Note: the PDK is modified. The flow below ran on ASAP7 with modified .lib files, in which the cells' delays, pin capacitances and power were randomly rescaled. The results are therefore not those of the original ASAP7. The other PDK files (.lef, .gds, wire RC) are unchanged.

==> src/rtl/flow_step_controller.sv <==
// Run/step sequencer for the flow core: debounced keys drive a five-state FSM
// that gates the core clock-enable, with a PC breakpoint and a wrapping executed-cycle count.

module flow_step_key #(
    parameter int DEBOUNCE_CYCLES = 4
) (
    input  logic clock,
    input  logic resetn,
    input  logic raw,
    output logic press
);
    localparam int CW = (DEBOUNCE_CYCLES > 2) ? $clog2(DEBOUNCE_CYCLES) : 1;

    logic          sync1, s, stable, stable_q;
    logic [CW-1:0] cnt;

    always_ff @(posedge clock or negedge resetn) begin
        if (!resetn) begin
            sync1    <= 1'b0;
            s        <= 1'b0;
            stable   <= 1'b0;
            stable_q <= 1'b0;
            cnt      <= '0;
        end else begin
            sync1    <= raw;
            s        <= sync1;
            stable_q <= stable;
            // Any return of s to the accepted level restarts the stability window.
            if (s != stable) begin
                if (cnt == CW'(DEBOUNCE_CYCLES - 1)) begin
                    stable <= s;
                    cnt    <= '0;
                end else begin
                    cnt <= cnt + CW'(1);
                end
            end else begin
                cnt <= '0;
            end
        end
    end

    assign press = stable & ~stable_q;
endmodule

module flow_step_controller #(
    parameter int DEBOUNCE_CYCLES = 4,
    parameter int PC_WIDTH        = 16
) (
    input  logic                clock,
    input  logic                resetn,
    input  logic                step_key,
    input  logic                run_key,
    input  logic                clock_lock,
    input  logic                halt_request,
    input  logic                break_enable,
    input  logic [PC_WIDTH-1:0] break_addr,
    input  logic [PC_WIDTH-1:0] pc,
    output logic                core_enable,
    output logic                running,
    output logic                break_hit,
    output logic [2:0]          state,
    output logic [15:0]         step_count
);
    typedef enum logic [2:0] {
        HALTED = 3'd0,
        STEP   = 3'd1,
        RUN    = 3'd2,
        BREAK  = 3'd3,
        RESUME = 3'd4
    } state_t;

    state_t state_q, state_d;
    logic   step_press, run_press, bp;

    flow_step_key #(.DEBOUNCE_CYCLES(DEBOUNCE_CYCLES)) u_step_key (
        .clock (clock),
        .resetn(resetn),
        .raw   (step_key),
        .press (step_press)
    );

    flow_step_key #(.DEBOUNCE_CYCLES(DEBOUNCE_CYCLES)) u_run_key (
        .clock (clock),
        .resetn(resetn),
        .raw   (run_key),
        .press (run_press)
    );

    assign bp = break_enable & (pc == break_addr);

    always_ff @(posedge clock or negedge resetn) begin
        if (!resetn) state_q <= HALTED;
        else         state_q <= state_d;
    end

    always_comb begin
        state_d = state_q;
        if (clock_lock) begin
            state_d = HALTED;
        end else if (halt_request && (state_q == STEP || state_q == RUN || state_q == RESUME)) begin
            state_d = HALTED;
        end else if (state_q == RUN && bp) begin
            state_d = BREAK;
        end else begin
            case (state_q)
                HALTED: begin
                    if (step_press)     state_d = STEP;
                    else if (run_press) state_d = RUN;
                end
                RUN:    if (run_press) state_d = HALTED;
                BREAK: begin
                    if (step_press)     state_d = STEP;
                    else if (run_press) state_d = RESUME;
                end
                STEP:    state_d = HALTED;
                RESUME:  state_d = RUN;
                default: state_d = HALTED;
            endcase
        end
    end

    // STEP and RESUME ignore bp so a resumed core moves off the breakpoint PC.
    assign core_enable = ~clock_lock & ~halt_request &
                         ((state_q == STEP) | (state_q == RESUME) | ((state_q == RUN) & ~bp));
    assign running     = (state_q == RUN) | (state_q == RESUME);
    assign break_hit   = (state_q == BREAK);
    assign state       = state_q;

    always_ff @(posedge clock or negedge resetn) begin
        if (!resetn)          step_count <= '0;
        else if (core_enable) step_count <= step_count + 16'd1;
    end
endmodule

==> config.mk <==
export PLATFORM = asap7
export DESIGN_NAME = flow_step_controller
export DESIGN_NICKNAME = d
export VERILOG_FILES = /design/src/rtl/flow_step_controller.sv
export SDC_FILE = /design/constraint.sdc
export NUM_CORES = 1
export LEC_CHECK = 0
export ABC_AREA = 0
export CAP_MARGIN = 20
export CORE_MARGIN = 1
export CORE_UTILIZATION = 55
export CORNER = TC
export CTS_CLUSTER_DIAMETER = 40
export DETAILED_ROUTE_END_ITERATION = 10
export DONT_BUFFER_PORTS = 1
export HOLD_SLACK_MARGIN = 15.0
export PLACE_DENSITY = 0.71
export SYNTH_ARGS = -nofsm -noshare
export SYNTH_HDL_FRONTEND = slang
export SYNTH_SLANG_ARGS = --single-unit
export TC_NLDM_LIB_FILES = /design/modified/asap7sc7p5t_AO_RVT_TT_nldm_211120.lib /design/modified/asap7sc7p5t_INVBUF_RVT_TT_nldm_220122.lib /design/modified/asap7sc7p5t_OA_RVT_TT_nldm_211120.lib /design/modified/asap7sc7p5t_SIMPLE_RVT_TT_nldm_211120.lib /design/modified/asap7sc7p5t_SEQ_RVT_TT_nldm_220123.lib
==> constraint.sdc <==
# times in ps, capacitances in fF
create_clock -name clock -period 370 [get_ports clock]
set_input_delay 55.5 -clock clock [delete_from_list [all_inputs] [get_ports clock]]
set_output_delay 55.5 -clock clock [all_outputs]
set_load 10 [all_outputs]
==> asap7_excerpts/config.mk <==
# From asap7/config.mk (excerpt)
# A value set with ?= is a default, which the design's own settings replace.
export DONT_USE_CELLS          = *x1p*_ASAP7* *xp*_ASAP7*
export DONT_USE_CELLS          += SDF* ICG*
export IO_PLACER_H             ?= M4
export IO_PLACER_V             ?= M5
export PLACE_DENSITY ?= 0.60
export MIN_ROUTING_LAYER       ?= M2
export MIN_CLK_ROUTING_LAYER   ?= M4
export MAX_ROUTING_LAYER       ?= M7
==> asap7_excerpts/tech.lef <==
# From asap7/lef/asap7_tech_1x_201209.lef (excerpt)
LAYER M1
  TYPE ROUTING ;
  DIRECTION VERTICAL ;
  PITCH 0.036 ;
  WIDTH 0.018 ;
END M1
LAYER M2
  TYPE ROUTING ;
  DIRECTION HORIZONTAL ;
  WIDTH 0.018 ;
  PITCH 0.045 0.036 ;
END M2
LAYER M3
  TYPE ROUTING ;
  DIRECTION VERTICAL ;
  PITCH 0.036 ;
  WIDTH 0.018 ;
END M3
LAYER M4
  TYPE ROUTING ;
  DIRECTION HORIZONTAL ;
  PITCH 0.048 ;
  WIDTH 0.024 ;
END M4
LAYER M5
  TYPE ROUTING ;
  DIRECTION VERTICAL ;
  PITCH 0.048 ;
  WIDTH 0.024 ;
END M5
LAYER M6
  TYPE ROUTING ;
  DIRECTION HORIZONTAL ;
  PITCH 0.064 ;
  WIDTH 0.032 ;
END M6
LAYER M7
  TYPE ROUTING ;
  DIRECTION VERTICAL ;
  PITCH 0.064 ;
  WIDTH 0.032 ;
  TYPE ROUTING ;
  DIRECTION VERTICAL ;
END M7
# From asap7/lef/asap7sc7p5t_28_R_1x_220121a.lef (excerpt)
SITE asap7sc7p5t
  CLASS CORE ;
  SIZE 0.054 BY 0.270 ;
END asap7sc7p5t
==> asap7_excerpts/setRC.tcl <==
# From asap7/setRC.tcl (excerpt)
# Resistance in kohm and capacitance in fF, per um of wire. Final timing uses extracted values instead.
set_layer_rc -layer M2 -resistance 4.62311E-02 -capacitance 1.84542E-01
set_layer_rc -layer M3 -resistance 3.63251E-02 -capacitance 1.53955E-01
set_layer_rc -layer M4 -resistance 2.03083E-02 -capacitance 1.89434E-01
set_layer_rc -layer M5 -resistance 1.93005E-02 -capacitance 1.71593E-01
set_layer_rc -layer M6 -resistance 1.18619E-02 -capacitance 1.76146E-01
set_layer_rc -layer M7 -resistance 1.25311E-02 -capacitance 1.47030E-01
set_wire_rc -signal -resistance 3.23151E-02 -capacitance 1.73323E-01
set_wire_rc -clock -resistance 5.13971E-02 -capacitance 1.44549E-01
==> asap7_excerpts/modified/cells.lib <==
/* modified .lib: these are not the original PDK's values */
/* Excerpt of the modified library that the flow read. Cells: for some kinds of gate, the type with
   the most total area after synthesis of the first run. It also covers part of the worst setup path
   after synthesis of the first run. Delay tables are given for some arcs of that path, cut to the
   rows and columns near its slews and loads. Where several tables fit an arc's edges, the slowest
   sets its delay; tables that set no delay on this path are left out. The other tables are samples,
   cut to their first index points. All files have the units and conditions of the first. Other
   cells, attributes and tables are omitted. */
/* /design/modified/asap7sc7p5t_AO_RVT_TT_nldm_211120.lib (modified) */
library (asap7sc7p5t_AO_RVT_TT_nldm_211120) {
  delay_model : table_lookup;
  capacitive_load_unit (1,ff);
  leakage_power_unit : "1pW";
  time_unit : "1ps";
  voltage_unit : "1V";
  nom_voltage : 0.7;
  lu_table_template (delay_template_7x7_x1) {
    variable_1 : input_net_transition;
    variable_2 : total_output_net_capacitance;
  }
  cell (AO31x2_ASAP7_75t_R) {
    area : 0.23328;
    pin (Y) {
      direction : output;
      function : "(A1 * A2 * A3) + (B)";
      max_capacitance : 92.16;
      timing () {
        related_pin : "B";
        timing_sense : positive_unate;
        timing_type : combinational;
        when : "(A1 * A2 * !A3)";
        cell_fall (delay_template_7x7_x1) {
          index_1 ("10, 20");
          index_2 ("2.88, 5.76");
          values ( \
            "16.7823, 20.4302", \
            "19.0174, 22.6628" \
          );
        }
      }
    }
    pin (A1) {
      direction : input;
      capacitance : 1.11864;
      rise_capacitance : 1.10643;
      fall_capacitance : 1.11864;
    }
    pin (A2) {
      direction : input;
      capacitance : 1.04125;
      rise_capacitance : 1.04125;
      fall_capacitance : 1.03928;
    }
    pin (A3) {
      direction : input;
      capacitance : 1.03086;
      rise_capacitance : 1.03086;
      fall_capacitance : 1.02799;
    }
    pin (B) {
      direction : input;
      capacitance : 0.920893;
      rise_capacitance : 0.920893;
      fall_capacitance : 0.919651;
    }
  }
  cell (AOI22x1_ASAP7_75t_R) {
    area : 0.1458;
    leakage_power () {
      value : 437.328;
    }
    pin (Y) {
      direction : output;
      function : "(!A1 * !B1) + (!A1 * !B2) + (!A2 * !B1) + (!A2 * !B2)";
      max_capacitance : 46.08;
    }
    pin (A1) {
      direction : input;
      capacitance : 1.08196;
      rise_capacitance : 1.08196;
      fall_capacitance : 1.06423;
    }
    pin (A2) {
      direction : input;
      capacitance : 1.21752;
      rise_capacitance : 1.21746;
      fall_capacitance : 1.21752;
    }
    pin (B1) {
      direction : input;
      capacitance : 0.98723;
      rise_capacitance : 0.98723;
      fall_capacitance : 0.986277;
    }
    pin (B2) {
      direction : input;
      capacitance : 1.13256;
      rise_capacitance : 1.11841;
      fall_capacitance : 1.13256;
    }
  }
}
/* /design/modified/asap7sc7p5t_INVBUF_RVT_TT_nldm_220122.lib (modified) */
library (asap7sc7p5t_INVBUF_RVT_TT_nldm_211120) {
  lu_table_template (delay_template_7x7_x1) {
    variable_1 : input_net_transition;
    variable_2 : total_output_net_capacitance;
  }
  power_lut_template (power_template_7x7_x1) {
    variable_1 : input_transition_time;
    variable_2 : total_output_net_capacitance;
  }
  cell (BUFx2_ASAP7_75t_R) {
    area : 0.0729;
    leakage_power () {
      value : 317.873;
    }
    pin (Y) {
      direction : output;
      function : "A";
      max_capacitance : 92.16;
      timing () {
        related_pin : "A";
        timing_sense : positive_unate;
        timing_type : combinational;
        cell_fall (delay_template_7x7_x1) {
          index_1 ("10, 20, 40");
          index_2 ("5.76, 11.52");
          values ( \
            "17.9475, 24.0451", \
            "20.1698, 26.3316", \
            "24.3846, 30.5067" \
          );
        }
      }
    }
    pin (A) {
      direction : input;
      capacitance : 0.45948;
      rise_capacitance : 0.45948;
      fall_capacitance : 0.459438;
    }
  }
  cell (INVx1_ASAP7_75t_R) {
    area : 0.04374;
    leakage_power () {
      value : 119.2;
    }
    pin (Y) {
      direction : output;
      function : "!A";
      max_capacitance : 46.08;
      timing () {
        related_pin : "A";
        timing_sense : negative_unate;
        timing_type : combinational;
        cell_rise (delay_template_7x7_x1) {
          index_1 ("5, 10, 20, 40, 80");
          index_2 ("5.76, 11.52");
          values ( \
            "24.8176, 45.7158", \
            "26.439, 47.3262", \
            "29.8609, 50.6385", \
            "36.7649, 57.512", \
            "49.974, 71.7169" \
          );
        }
      }
      internal_power () {
        related_pin : "A";
        rise_power (power_template_7x7_x1) {
          index_1 ("5, 10, 20");
          index_2 ("0.72, 1.44");
          values ( \
            "0.0996923, 0.102301", \
            "0.0953143, 0.0977752", \
            "0.0937793, 0.0953348" \
          );
        }
      }
    }
    pin (A) {
      direction : input;
      capacitance : 0.731515;
      rise_capacitance : 0.731515;
      fall_capacitance : 0.731183;
    }
  }
}
/* /design/modified/asap7sc7p5t_OA_RVT_TT_nldm_211120.lib (modified) */
library (asap7sc7p5t_OA_RVT_TT_nldm_211120) {
  lu_table_template (delay_template_7x7_x1) {
    variable_1 : input_net_transition;
    variable_2 : total_output_net_capacitance;
  }
  cell (OAI21x1_ASAP7_75t_R) {
    area : 0.11664;
    leakage_power () {
      value : 416.052;
    }
    pin (Y) {
      direction : output;
      function : "(!A1 * !A2) + (!B)";
      max_capacitance : 46.08;
      timing () {
        related_pin : "A2";
        timing_sense : negative_unate;
        timing_type : combinational;
        cell_fall (delay_template_7x7_x1) {
          index_1 ("5, 10, 20");
          index_2 ("0.72, 1.44, 2.88");
          values ( \
            "9.12837, 11.5315, 16.2799", \
            "10.5229, 12.9466, 17.7205", \
            "12.787, 15.5228, 20.5303" \
          );
        }
      }
    }
    pin (A1) {
      direction : input;
      capacitance : 0.88992;
      rise_capacitance : 0.88992;
      fall_capacitance : 0.87764;
    }
    pin (A2) {
      direction : input;
      capacitance : 0.761998;
      rise_capacitance : 0.761998;
      fall_capacitance : 0.761938;
    }
    pin (B) {
      direction : input;
      capacitance : 1.00055;
      rise_capacitance : 0.99884;
      fall_capacitance : 1.00055;
    }
  }
}
/* /design/modified/asap7sc7p5t_SIMPLE_RVT_TT_nldm_211120.lib (modified) */
library (asap7sc7p5t_SIMPLE_RVT_TT_nldm_211120) {
  lu_table_template (delay_template_7x7_x1) {
    variable_1 : input_net_transition;
    variable_2 : total_output_net_capacitance;
  }
  power_lut_template (power_template_7x7_x1) {
    variable_1 : input_transition_time;
    variable_2 : total_output_net_capacitance;
  }
  cell (AND2x2_ASAP7_75t_R) {
    area : 0.08748;
    leakage_power () {
      value : 386.448;
    }
    pin (Y) {
      direction : output;
      function : "(A * B)";
      max_capacitance : 92.16;
    }
    pin (A) {
      direction : input;
      capacitance : 0.43016;
      rise_capacitance : 0.43016;
      fall_capacitance : 0.418392;
    }
    pin (B) {
      direction : input;
      capacitance : 0.468427;
      rise_capacitance : 0.468162;
      fall_capacitance : 0.468427;
    }
  }
  cell (AND3x1_ASAP7_75t_R) {
    area : 0.08748;
    pin (Y) {
      direction : output;
      function : "(A * B * C)";
      max_capacitance : 46.08;
      timing () {
        related_pin : "B";
        timing_sense : positive_unate;
        timing_type : combinational;
        cell_rise (delay_template_7x7_x1) {
          index_1 ("80, 160, 320");
          index_2 ("1.44, 2.88");
          values ( \
            "24.3779, 28.4433", \
            "29.3714, 33.5033", \
            "36.4313, 40.7553" \
          );
        }
      }
    }
    pin (A) {
      direction : input;
      capacitance : 0.524882;
      rise_capacitance : 0.524301;
      fall_capacitance : 0.524882;
    }
    pin (B) {
      direction : input;
      capacitance : 0.492183;
      rise_capacitance : 0.492183;
      fall_capacitance : 0.48158;
    }
    pin (C) {
      direction : input;
      capacitance : 0.491538;
      rise_capacitance : 0.491538;
      fall_capacitance : 0.479957;
    }
  }
  cell (NAND2x1_ASAP7_75t_R) {
    area : 0.08748;
    leakage_power () {
      value : 219.878;
    }
    pin (Y) {
      direction : output;
      function : "(!A) + (!B)";
      max_capacitance : 46.08;
      timing () {
        related_pin : "A";
        timing_sense : negative_unate;
        timing_type : combinational;
        cell_rise (delay_template_7x7_x1) {
          index_1 ("5, 10");
          index_2 ("0.72, 1.44");
          values ( \
            "9.13185, 11.7403", \
            "10.6414, 13.3355" \
          );
        }
      }
    }
    pin (A) {
      direction : input;
      capacitance : 0.802048;
      rise_capacitance : 0.802048;
      fall_capacitance : 0.772717;
    }
    pin (B) {
      direction : input;
      capacitance : 0.802168;
      rise_capacitance : 0.800963;
      fall_capacitance : 0.802168;
    }
  }
  cell (NOR2x1_ASAP7_75t_R) {
    area : 0.08748;
    leakage_power () {
      value : 133.762;
    }
    pin (Y) {
      direction : output;
      function : "(!A * !B)";
      max_capacitance : 46.08;
      timing () {
        related_pin : "A";
        timing_sense : negative_unate;
        timing_type : combinational;
        cell_rise (delay_template_7x7_x1) {
          index_1 ("5, 10");
          index_2 ("0.72, 1.44, 2.88");
          values ( \
            "10.0658, 13.1087, 19.1032", \
            "11.6966, 14.7635, 20.7891" \
          );
        }
      }
    }
    pin (A) {
      direction : input;
      capacitance : 1.02139;
      rise_capacitance : 0.983018;
      fall_capacitance : 1.02139;
    }
    pin (B) {
      direction : input;
      capacitance : 1.03752;
      rise_capacitance : 1.03752;
      fall_capacitance : 1.035;
    }
  }
  cell (OR4x1_ASAP7_75t_R) {
    area : 0.10206;
    leakage_power () {
      value : 147.453;
    }
    pin (Y) {
      direction : output;
      function : "(A) + (B) + (C) + (D)";
      max_capacitance : 46.08;
      timing () {
        related_pin : "A";
        timing_sense : positive_unate;
        timing_type : combinational;
        cell_rise (delay_template_7x7_x1) {
          index_1 ("5, 10");
          index_2 ("0.72, 1.44, 2.88");
          values ( \
            "8.77272, 10.7654, 14.5504", \
            "9.87441, 11.8577, 15.6462" \
          );
        }
      }
    }
    pin (A) {
      direction : input;
      capacitance : 0.703487;
      rise_capacitance : 0.703487;
      fall_capacitance : 0.699148;
    }
    pin (B) {
      direction : input;
      capacitance : 0.651189;
      rise_capacitance : 0.638467;
      fall_capacitance : 0.651189;
    }
    pin (C) {
      direction : input;
      capacitance : 0.646377;
      rise_capacitance : 0.633694;
      fall_capacitance : 0.646377;
    }
    pin (D) {
      direction : input;
      capacitance : 0.669334;
      rise_capacitance : 0.654655;
      fall_capacitance : 0.669334;
    }
  }
  cell (TIEHIx1_ASAP7_75t_R) {
    area : 0.04374;
    leakage_power () {
      value : 2.34991;
    }
    pin (H) {
      direction : output;
      function : "1";
    }
  }
  cell (XNOR2x2_ASAP7_75t_R) {
    area : 0.16038;
    leakage_power () {
      value : 522.747;
    }
    pin (Y) {
      direction : output;
      function : "(A * B) + (!A * !B)";
      max_capacitance : 92.16;
      timing () {
        related_pin : "A";
        timing_sense : positive_unate;
        timing_type : combinational;
        when : "B";
        cell_rise (delay_template_7x7_x1) {
          index_1 ("5, 10");
          index_2 ("1.44, 2.88");
          values ( \
            "22.5675, 26.3761", \
            "23.7574, 27.5655" \
          );
        }
      }
      internal_power () {
        related_pin : "B";
        when : "!A";
        rise_power (power_template_7x7_x1) {
          index_1 ("5, 10");
          index_2 ("1.44, 2.88, 5.76");
          values ( \
            "0.724743, 0.736343, 0.747742", \
            "0.718883, 0.730003, 0.740984" \
          );
        }
      }
    }
    pin (A) {
      direction : input;
      capacitance : 0.836483;
      rise_capacitance : 0.832818;
      fall_capacitance : 0.836483;
    }
    pin (B) {
      direction : input;
      capacitance : 0.808699;
      rise_capacitance : 0.808699;
      fall_capacitance : 0.718762;
    }
  }
}
/* /design/modified/asap7sc7p5t_SEQ_RVT_TT_nldm_220123.lib (modified) */
library (asap7sc7p5t_SEQ_RVT_TT_nldm_220123) {
  lu_table_template (delay_template_7x7) {
    variable_1 : input_net_transition;
    variable_2 : total_output_net_capacitance;
  }
  power_lut_template (passive_power_template_7x1) {
    variable_1 : input_transition_time;
  }
  cell (DFFASRHQNx1_ASAP7_75t_R) {
    area : 0.37908;
    leakage_power () {
      value : 695.418;
    }
    pin (QN) {
      direction : output;
      function : "IQN";
      max_capacitance : 46.08;
      timing () {
        related_pin : "CLK";
        timing_sense : non_unate;
        timing_type : rising_edge;
        cell_fall (delay_template_7x7) {
          index_1 ("5, 10");
          index_2 ("2.88, 5.76, 11.52");
          values ( \
            "66.5439, 79.8388, 101.237", \
            "68.2559, 81.5508, 102.954" \
          );
        }
      }
    }
    pin (CLK) {
      direction : input;
      capacitance : 0.541592;
      rise_capacitance : 0.541592;
      fall_capacitance : 0.539482;
      internal_power () {
        when : "(!D * !RESETN * !SETN * !QN)";
        rise_power (passive_power_template_7x1) {
          index_1 ("5, 10, 20");
          values ( \
            "0.218951, 0.216569, 0.212567" \
          );
        }
      }
    }
    pin (D) {
      direction : input;
      capacitance : 0.657164;
      rise_capacitance : 0.657164;
      fall_capacitance : 0.653743;
    }
    pin (RESETN) {
      direction : input;
      capacitance : 0.865554;
      rise_capacitance : 0.865554;
      fall_capacitance : 0.862669;
    }
    pin (SETN) {
      direction : input;
      capacitance : 1.26296;
      rise_capacitance : 1.26037;
      fall_capacitance : 1.26296;
    }
    ff (IQN,IQNN) {
      clear : "!SETN";
      clocked_on : "CLK";
      next_state : "!D";
      preset : "!RESETN";
    }
  }
}
# results with the modified .lib
## The excerpt's cells in the synthesized netlist of the first run

Cells by type:

| library cell | count | total area (um^2) |
|---|---|---|
| DFFASRHQNx1 | 31 | 11.751 |
| XNOR2x2 | 24 | 3.849 |
| INVx1 | 35 | 1.531 |
| AND2x2 | 10 | 0.875 |
| OR4x1 | 7 | 0.714 |
| OAI21x1 | 5 | 0.583 |
| NOR2x1 | 6 | 0.525 |
| AND3x1 | 5 | 0.437 |
| AOI22x1 | 3 | 0.437 |
| BUFx2 | 5 | 0.364 |
| AO31x2 | 1 | 0.233 |
| NAND2x1 | 2 | 0.175 |
| TIEHIx1 | 1 | 0.044 |
| other types (19) | 46 | 5.701 |
| all cells | 181 | 27.221 |

## Worst setup path after synthesis of the first run, arc by arc

No wires, ideal clock.

| launch | value |
|---|---|
| kind | register -> output |
| launch clock arrival | 0.0 ps |

Arcs:

| library cell | timing arc | edges | slew at the input (ps) | fanout | load (fF) | cell delay (ps) | arrival at the output (ps) |
|---|---|---|---|---|---|---|---|
| DFFASRHQNx1 | CLK -> QN | rise -> fall | 0.0 | 6 | 4.22 | 71.0 | 71.0 |
| INVx1 | A -> Y | fall -> rise | 46.2 | 4 | 11.37 | 59.2 | 130.2 |
| AND3x1 | B -> Y | rise -> rise | 95.2 | 4 | 2.81 | 29.2 | 159.4 |
| OAI21x1 | A2 -> Y | rise -> fall | 19.4 | 1 | 0.92 | 13.4 | 172.8 |
| AO31x2 | B -> Y | fall -> fall | 16.0 | 8 | 4.88 | 20.7 | 193.4 |
| BUFx2 | A -> Y | fall -> fall | 14.1 | 10 | 7.32 | 20.5 | 213.9 |
| INVx1 | A -> Y | fall -> rise | 18.1 | 1 | 10.00 | 44.5 | 258.5 |

| at the end point | value |
|---|---|
| data arrival time | 258.5 ps |
| data required time | 314.5 ps |
| slack | 56.0 ps |

# results with the modified .lib
==> out/results.md, run 1 <==
| Metric | Reported |
|:---|:---|
| Critical Path Slowest Stage Cell | DFFASRHQNx1 |
| Worst Path Max Fanout | 17 |
| Maximum clock frequency | 3190 MHz |
| Total negative slack | 0 ps |
| Post-layout power | 398 uW |
| Most common flop cell mapped by yosys | DFFASRHQNx1 |
| Max Cap Viol | 0 |
| Cell leakage power | 43.8 nW |
| Drt first-iter violations | 34 |
| Worst flop-to-flop path startpoint | state[0] |
| Number of vias per cell after detailed routing | 6.47 |
| List of cells traversed by the critical path | XOR2x2 > AND2x2 > OAI21x1 > AO31x2 > INVx1 > BUFx3 |
| Critical Path End Type | output port |
| TritonCTS clock tree | built |
| Number of instances in the synthesized netlist | 181 |
| Largest delay contributor family on the critical path | flip-flops |
| Synth Register Bits | 31 |
| Share of total power in combinational logic | 52.1% |
| Switching power summed over all nets | 171 uW |
| Buf+Inv Stages, Crit Path | 2 |
| Clock insertion delay at the later pin of the skew report | 31 ps |
| Top-level port count | 61 |
| Worst slew margin relative to its limit | 67.7% |
| Buffers from clock root to sink, at most | 2 |
| Pwr dens | 13,100 mW/mm^2 |
| Cell Area, Placed | 29.5 sq um |
| Largest stage delay on the critical path | 87 ps |
| Clock transition at the registers of the reported paths | 19 ps |
| Total clock sinks | 31 |
| Number of different library cells in the post-synthesis netlist | 32 |
| Fin cells | 266 |
| Standard cell core area | 47.0 sq um |
| Total DRC errors in the routed layout | 0 |
| Maximum number of pins on one net before global-route repair | 32 |
| CP arrival | 258 ps |
| Number of slew-limit violations in the final report | 0 |
| Layout cell share with drive strength beyond 1 | 29.2% |
| WHS | 18.8 ps |
| Half-perimeter wire length after detailed placement | 370 um |
| Worst reg2reg path depth | 6 |
| Tightest Hold Check Type | input pin to flop |
| Initial core utilization | 57.9% |
| Global-route usage over all layers | 7.33% |
| TritonCTS Buffers | 5 |
| Share of the yosys chip area belonging to registers | 43.2% |
| Post-synthesis async set-or-reset flop share | 100% |
| IR drop worst, VDD | 0.00252 V |
| Skew final | 3.05 ps |
| DR pass1 iterations | 3 |
| Minimum setup slack in the final design | 56.9 ps |
| Height of the die | 9.04 um |
| Root Buffer | BUFx2 |
| Design Area, Final | 30.4 sq um |
| CP Capture Point | core_enable |
| Antenna Violating Nets Remaining | 0 |
| Count of inserted antenna diode cells | 0 |
| Worst-margin pin slew | 103 ps |
| Minimum setup slack after placement | 74.7 ps |
| Sequential share of power | 29.9% |
| Gpl congestion | 0.551 |
| Detailed-route via count | 1,721 |
| Port-buffer cells | 0 |
| Status | completed |
| Critical path depth in cells | 6 |
| Mean cell area of the mapped netlist | 0.150 sq um |
| Total Nets Final | 255 |
| RSZ-0062 raised after global routing | no |
| # H-tree levels | 2 |
| Number of warnings issued by yosys | 1 |
| Final setup violation count | 0 |
| WL per Instance | 1.73 um |
| Die W | 9.04 um |
| Count of hold-fix buffers inserted at cts | 3 |
| Total grt overflow | 0 |
| Fraction of power spent switching nets | 43.0% |
| Clk network pwr share | 18.0% |
| Highest-count cells in the layout ignoring fill and taps | INVx1, DFFASRHQNx1, TIEHIx1 |
| Post-CTS setup-driven buffer insertion count | 0 |
| Shortest period the worst path allows | 313 ps |
| Timing startpoint of the critical path | state[0] |
| Final cell utilization of the core | 64.6% |
| Number of cells after detailed placement | 256 |
| Cell-internal power | 227 uW |
| Sort of element at the start of the critical path | flop |
| Required time worst endpoint | 315 ps |
| Area enclosed by the die boundary | 81.6 sq um |
| Most common cell after layout, fill and taps aside | INVx1 |
| Worst flop-to-flop path endpoint | state[0] |
| Fill cell total of the finished layout | 246 |
| Post-synthesis instance area | 27.2 sq um |
| Hold violation total from the final report | 0 |
| Number of global-route vias before repair | 1,659 |
| Area growth, synth to finish | 11.5% |
| Worst setup slack for register-to-register paths | 72 ps |
| Number of instances resized during post-cts repair | 0 |
| Kind of critical path | flop to output port |
| Routed WL | 459 um |
| Standard-cell rows | 25 |
| Share of the clock period used by the worst path | 84.6% |
| Wire length of the first global-routing pass | 743 um |
Yosys cell counts, types with 2 or more instances:
cell type    number  area (sq um)
XOR2x2            6         0.962
AND4x1            2         0.204
AND3x1            5         0.437
OAI21x1           5         0.583
AO21x1            3         0.262
INVx1            35          1.53
XNOR2x2          24          3.85
NAND2x1           2         0.175
OR3x1             7         0.612
OA211x2           3         0.350
NOR2x1            6         0.525
OA21x2            2         0.204
BUFx2             5         0.365
AND2x2           10         0.875
BUFx6f            2         0.292
OR5x1             5         0.583
AO22x1            3         0.394
AO32x1            2         0.233
AOI22x1           3         0.437
AOI21x1           3         0.350
OR4x1             7         0.714
DFFASRHQNx1      31          11.8
worst min path at each step:
stage / from / end / slack [ps] / cells past startpoint
after global routing: step_key / u_step_key.sync1 / 16 / 1
after detailed placement: resetn / step_count[7] / 35 / 0
after global placement: resetn / step_count[7] / 35 / 0
after CTS: run_key / u_run_key.sync1 / 18 / 1
after floorplan: resetn / state[0] / 35 / 0
final: step_key / u_step_key.sync1 / 19 / 1
kinds of logic (layout without fill, tap and decap cells):
group	after synthesis	in the layout	share of synthesized area [%]
simple gates	48	48	17.0
buf+inv	42	47	8.03
flops	31	31	43.2
other cells	1	31	0.161
xor+xnor	31	31	18.3
compound gates	28	28	13.3
final cells by class:
type	count	area (sq um)	share of cell area, %
Timing Repair Buffer	5	0.394	1.30
Clock buffer	6	0.569	1.87
Clock inverter	1	0.0583	0.192
Sequential cell	31	11.8	38.7
Inverter	35	1.53	5.04
Multi-Input combinational cell	107	13.2	43.6
Tie cell	31	1.36	4.47
Tap cell	50	1.46	4.80
sequential cells by signal, summed over array words and instances, names as in the netlist:
name	cells
u_step_key.s	1
u_step_key.stable_q	1
u_run_key.stable	1
u_run_key.cnt	2
u_run_key.stable_q	1
u_run_key.sync1	1
state	3
u_step_key.sync1	1
step_count	16
u_step_key.cnt	2
u_run_key.s	1
u_step_key.stable	1
worst register-to-register path: stages (launching register included):
cell and delay [ps]:
DFFASRHQNx1 87, XNOR2x1 35, OA211x2 52, OA21x2 32
OA31x2 34, NAND2x1 10, OA211x2 32
power by group through the flow:
| stage | Clock, mW | Sequential (mW) | Combinational [mW] |
|---|---|---|---|
| final | 0.0715 | 0.119 | 0.207 |
| after global routing | 0.0760 | 0.121 | 0.214 |
| after CTS | 0.0729 | 0.119 | 0.208 |
| after detailed placement | 0 | 0.121 | 0.204 |
| after global placement | 0 | 0.120 | 0.201 |
| after floorplan | 0 | 0.114 | 0.209 |
routing by layer:
| layer | global-route usage [%] | vias to the layer above | wire length [um] | part of all wire [%] |
|---|---|---|---|---|
| M1 | - | 634 | - | - |
| M2 | 13.6 | 901 | 136 | 30 |
| M3 | 14.5 | 138 | 221 | 48 |
| M4 | 4.01 | 48 | 59 | 13 |
| M5 | 3.98 | 0 | 41 | 8.9 |
| M6 | 0 | 0 | 0 | 0 |
| M7 | 0 | - | 0 | 0 |
(Power assumes the default switching activity.)
==> run 2, diff against run 1 <==
- clock period: 370 -> 290 ps (I/O delays scaled with it)
# results with the modified .lib
==> run 2 against run 1 <==
Net effect:
- die area is the same
- register-to-register slack lost 48 ps
- critical path depth grew 1
- sequential share of layout area shrank 1.8 points
- sequential power grew 24%
- first-iteration DRC count grew 18%
- clock power grew 26%
- non-clock buffer count grew 17
- worst setup slack lost 42 ps
- count of clock-buffer cells in the layout is the same
- total power grew 33%
- critical path type unchanged
- critical endpoint unchanged
- largest power group unchanged
==> out/results.md, run 2 (same netlist as run 1, synthesis figures left out) <==
| Metric | Reported |
|:---|:---|
| Status | completed |
| Area growth, synth to finish | 16.9% |
| Detailed-route via count | 1,802 |
| Worst flop-to-flop path endpoint | state[0] |
| Kind of critical path | flop to output port |
| Timing startpoint of the critical path | state[0] |
| Highest-count cells in the layout ignoring fill and taps | INVx1, DFFASRHQNx1, TIEHIx1 |
| DR pass1 iterations | 4 |
| Global-route usage over all layers | 7.37% |
| Number of vias per cell after detailed routing | 6.37 |
| Clock insertion delay at the later pin of the skew report | 30 ps |
| Worst setup slack for register-to-register paths | 24 ps |
| Total Nets Final | 272 |
| RSZ-0062 raised after global routing | no |
| # H-tree levels | 2 |
| Half-perimeter wire length after detailed placement | 379 um |
| Shortest period the worst path allows | 275 ps |
| Sort of element at the start of the critical path | flop |
| Max Cap Viol | 0 |
| Maximum clock frequency | 3640 MHz |
| Worst flop-to-flop path startpoint | state[1] |
| CP Capture Point | core_enable |
| Initial core utilization | 57.9% |
| Largest stage delay on the critical path | 65 ps |
| Total DRC errors in the routed layout | 0 |
| Root Buffer | BUFx2 |
| Top-level port count | 61 |
| Skew final | 3.25 ps |
| CP arrival | 231 ps |
| Standard-cell rows | 25 |
| Height of the die | 9.04 um |
| Maximum number of pins on one net before global-route repair | 32 |
| Layout cell share with drive strength beyond 1 | 34.8% |
| Standard cell core area | 47.0 sq um |
| Port-buffer cells | 0 |
| Total negative slack | 0 ps |
| Critical Path End Type | output port |
| TritonCTS clock tree | built |
| Minimum setup slack in the final design | 15.1 ps |
| Hold violation total from the final report | 0 |
| Drt first-iter violations | 40 |
| Worst slew margin relative to its limit | 68.7% |
| Share of the clock period used by the worst path | 94.8% |
| Number of global-route vias before repair | 1,736 |
| Routed WL | 474 um |
| Critical Path Slowest Stage Cell | DFFASRHQNx1 |
| Cell leakage power | 50.0 nW |
| Count of inserted antenna diode cells | 0 |
| Wire length of the first global-routing pass | 748 um |
| Die W | 9.04 um |
| Required time worst endpoint | 247 ps |
| Number of instances resized during post-cts repair | 0 |
| Tightest Hold Check Type | input pin to flop |
| Fill cell total of the finished layout | 239 |
| Most common cell on crit path | BUFx3 |
| Register with the most flip-flops | step_count |
| Worst-margin pin slew | 100 ps |
| TritonCTS Buffers | 5 |
| List of cells traversed by the critical path | BUFx3 > XOR2x2 > AND2x2 > OAI21x1 > AO31x2 > INVx1 > BUFx3 |
| WL per Instance | 1.67 um |
| WHS | 18.7 ps |
| Gpl congestion | 0.554 |
| Total clock sinks | 31 |
| Number of slew-limit violations in the final report | 0 |
| Total grt overflow | 0 |
| Worst reg2reg path depth | 6 |
| IR drop worst, VDD | 0.00312 V |
| Worst Path Max Fanout | 12 |
| Minimum setup slack after placement | 21.6 ps |
| Most common cell after layout, fill and taps aside | INVx1 |
| Pwr dens | 16,600 mW/mm^2 |
| Final setup violation count | 0 |
| Buffers from clock root to sink, at most | 2 |
| Antenna Violating Nets Remaining | 0 |
| Number of flip-flops under the largest register name | 16 |
| Area enclosed by the die boundary | 81.6 sq um |
| Clock transition at the registers of the reported paths | 19 ps |
[run 2: cell types whose count changed in the layout (fill, tap and decap cells not counted)]
cell / before / now
INVx2: 1 / 2
BUFx2: 8 / 11
INVx1: 35 / 34
BUFx3: 2 / 16
[run 2: metal layers]
| metal | up-vias | global-route usage [%] | wire, um |
|---|---|---|---|
| M3 | 148 | 15.0 | 232 |
| M1 | 667 | - | - |
| M6 | 0 | 0 | 0 |
| M4 | 46 | 3.33 | 54 |
| M7 | - | 0 | 0 |
| M5 | 0 | 4.63 | 42 |
| M2 | 941 | 13.3 | 144 |
[run 2: area by class of cell]
class / count / area [sq um] / area share, %
tie: 31 / 1.36 / 4.26
sequential: 31 / 11.8 / 36.9
multi-input combinational: 107 / 13.2 / 41.6
tap: 50 / 1.46 / 4.58
inverter: 35 / 1.55 / 4.86
clock buffer: 6 / 0.569 / 1.79
timing repair buffer: 22 / 1.84 / 5.77
clock inverter: 1 / 0.0583 / 0.183
[run 2: worst min path at each step]
stage / slack, ps / startpoint / endpoint / cells after the start
finish: 19 / run_key / u_run_key.sync1 / 2
floorplan: 23 / resetn / state[0] / 0
CTS: 17 / run_key / u_run_key.sync1 / 2
global placement: 23 / resetn / step_count[7] / 0
global route: 16 / step_key / u_step_key.sync1 / 2
detailed placement: 23 / resetn / step_count[7] / 0
[run 2: through the flow]
step / cells / cell area [sq um] / util (%) / power (mW)
2_1_floorplan: 211 / 28.5 / - / 0.413
3_3_place_gp: 260 / 29.9 / 63.5 / 0.417
3_5_place_dp: 260 / 29.9 / 63.5 / 0.423
4_1_cts: 274 / 31.0 / 66.0 / 0.518
5_1_grt: 283 / 31.8 / 67.7 / 0.545
6_report: 283 / 31.8 / 67.7 / 0.528
[run 2: critical path, delay by kind of cell (launching register included)]
kind	cells	cell delay, ps
flip-flops	1	65
AO/OA/AOI/OAI	2	44
buffers and inverters	3	49
AND/OR/NAND/NOR	1	13
XOR/XNOR	1	26
[run 2: where the power goes]
part	switching, mW	internal [mW]
sequential	0.0293	0.118
combinational	0.148	0.142
clock	0.0428	0.0474
[run 2: what timing repair did]
action                                  4_1_cts  5_1_grt
hold buffers                                  6        0
cloned                                        0        0
endpoints found under the setup margin        1        1
setup buffers                                 1        9
hold endpoints to repair                     34        0
==> run 3, diff against run 2 <==
--- a/constraint.sdc
+++ b/constraint.sdc
@@ -4,2 +4,2 @@
 set_output_delay 43.5 -clock clock [all_outputs]
-set_load 10 [all_outputs]
+set_load 5 [all_outputs]
# results with the modified .lib
==> run 3 against run 2 <==
Net effect:
- die area stayed put
- global-route usage is 0.050 points higher
- maximum frequency decreased by 1.8%
- final area is 4.0% lower
- worst setup slack worse by 4.9 ps
- via count decreased by 5.1%
- first-iteration DRC count shrank 35%
- routed wire length is 3.6% lower
- sequential share of layout area up 1.5 points
==> out/results.md, run 3 (same netlist as run 1, synthesis figures left out) <==
| Metric | Reported |
|:---|:---|
| Timing startpoint of the critical path | state[2] |
| Worst Path Max Fanout | 17 |
| Kind of critical path | flop to output port |
| Total DRC errors in the routed layout | 0 |
| Initial core utilization | 57.9% |
| Number of slew-limit violations in the final report | 0 |
| Skew final | 2.28 ps |
| Clock insertion delay at the later pin of the skew report | 29 ps |
| Register with the most flip-flops | step_count |
| Worst-margin pin slew | 100 ps |
| Detailed-route via count | 1,710 |
| Share of the clock period used by the worst path | 96.5% |
| Hold violation total from the final report | 0 |
| TritonCTS Buffers | 5 |
| Total grt overflow | 0 |
| Fill cell total of the finished layout | 236 |
| Count of inserted antenna diode cells | 0 |
| Final cell utilization of the core | 65.0% |
| Half-perimeter wire length after detailed placement | 379 um |
| DR pass1 iterations | 4 |
| Standard-cell rows | 25 |
| Worst setup slack for register-to-register paths | 25 ps |
| CP arrival | 236 ps |
| Root Buffer | BUFx2 |
| Global-route usage over all layers | 7.42% |
| Required time worst endpoint | 247 ps |
| Maximum clock frequency | 3570 MHz |
| Highest-count cells in the layout ignoring fill and taps | INVx1, DFFASRHQNx1, TIEHIx1 |
| Area growth, synth to finish | 12.2% |
| Total clock sinks | 31 |
| Routed WL | 457 um |
| Buffers from clock root to sink, at most | 2 |
| WL per Instance | 1.70 um |
| Sequential share of power | 31.9% |
| # H-tree levels | 2 |
| Post-layout power | 465 uW |
| Worst slew margin relative to its limit | 68.6% |
| Cell-internal power | 283 uW |
| IR drop worst, VDD | 0.00300 V |
| Wire length of the first global-routing pass | 762 um |
| Pwr dens | 15,200 mW/mm^2 |
| Drt first-iter violations | 26 |
| Top-level port count | 61 |
| Port-buffer cells | 0 |
| Tightest Hold Check Type | input pin to async pin |
| Shortest period the worst path allows | 280 ps |
| Share of total power in combinational logic | 51.5% |
| Gpl congestion | 0.532 |
| Total Nets Final | 259 |
| Cell leakage power | 44.4 nW |
| Antenna Violating Nets Remaining | 0 |
| Number of global-route vias before repair | 1,765 |
| Post-CTS setup-driven buffer insertion count | 0 |
| Sort of element at the start of the critical path | flop |
| Standard cell core area | 47.0 sq um |
| Number of flip-flops under the largest register name | 16 |
| TritonCTS clock tree | built |
| Fraction of power spent switching nets | 39.1% |
| Switching power summed over all nets | 182 uW |
| Height of the die | 9.04 um |
| Total negative slack | 0 ps |
| Status | completed |
| Number of vias per cell after detailed routing | 6.36 |
| Final setup violation count | 0 |
| Layout cell share with drive strength beyond 1 | 30.6% |
| Die W | 9.04 um |
| RSZ-0062 raised after global routing | no |
| Most common cell after layout, fill and taps aside | INVx1 |
| Max Cap Viol | 0 |
| Worst flop-to-flop path startpoint | state[1] |
| Maximum number of pins on one net before global-route repair | 32 |
| Critical Path End Type | output port |
| Clk network pwr share | 16.6% |
| Clock transition at the registers of the reported paths | 18 ps |
| Area enclosed by the die boundary | 81.6 sq um |
==> run 3: cell types whose count changed in the layout (fill, tap and decap cells not counted) <==
cell / before / now
BUFx10: 1 / 0
INVx2: 2 / 1
BUFx3: 16 / 4
BUFx5: 0 / 1
BUFx2: 11 / 10
==> run 3: worst paths after layout <==
check | to | depth (start not counted)
worst min register to register | u_step_key.s | 1
worst max-delay path | core_enable | 6
max in group asynchronous | u_step_key.stable | 1
worst min-delay path | step_count[6] | 1
min in group clock | u_run_key.sync1 | 2
worst max register to register | state[0] | 6
==> run 3: critical path, stage by stage, from the launching register on <==
cell and delay (ps):
DFFASRHQNx1 72, BUFx3 19, XOR2x2 25, AND2x2 13, OAI21x1 14, AO31x2 37
INVx2 23
==> run 3: final cells by class <==
| type | instances | area [sq um] | share of cell area [%] |
|---|---|---|---|
| multi-input combinational | 107 | 13.2 | 43.3 |
| sequential | 31 | 11.8 | 38.5 |
| inverter | 35 | 1.55 | 5.06 |
| tap | 50 | 1.46 | 4.77 |
| tie | 31 | 1.36 | 4.44 |
| timing repair buffer | 9 | 0.714 | 2.34 |
| clock buffer | 6 | 0.481 | 1.58 |
==> run 3: power groups by stage <==
stage	Combinational, mW	Clock, mW	Sequential (mW)
2_1_floorplan	0.234	0	0.145
3_3_place_gp	0.231	0	0.149
3_5_place_dp	0.234	0	0.151
4_1_cts	0.239	0.0788	0.149
5_1_grt	0.247	0.0817	0.151
6_report	0.239	0.0773	0.148
==> run 3: metal layers <==
metal / wire (um) / up-vias / share of wire (%) / global-route usage, %
M5: 44 / 0 / 9.6 / 4.31
M6: 0 / 0 / 0 / 0
M7: 0 / - / 0 / 0
M2: 139 / 903 / 30 / 13.7
M3: 221 / 118 / 48 / 15.0
M4: 51 / 49 / 11 / 3.59
M1: - / 640 / - / -
==> run 3: through the flow <==
step / area [sq um] / std cells / hold slack [ps] / worst slack, ps
global route: 30.5 / 269 / 16.4 / 3.24
global placement: 29.7 / 258 / 23.1 / 29.7
finish: 30.5 / 269 / 17.6 / 10.2
CTS: 30.5 / 269 / 17.2 / 1.93
detailed placement: 29.7 / 258 / 23.2 / 25.7
floorplan: 28.5 / 211 / 22.5 / 8.35
==> run 3: timing repair <==
item / in CTS / in global routing
hold buffers: 5 / 0
endpoints found under the hold margin: 33 / 0
endpoints found under the setup margin: 0 / 1
gates resized for setup: 0 / 1
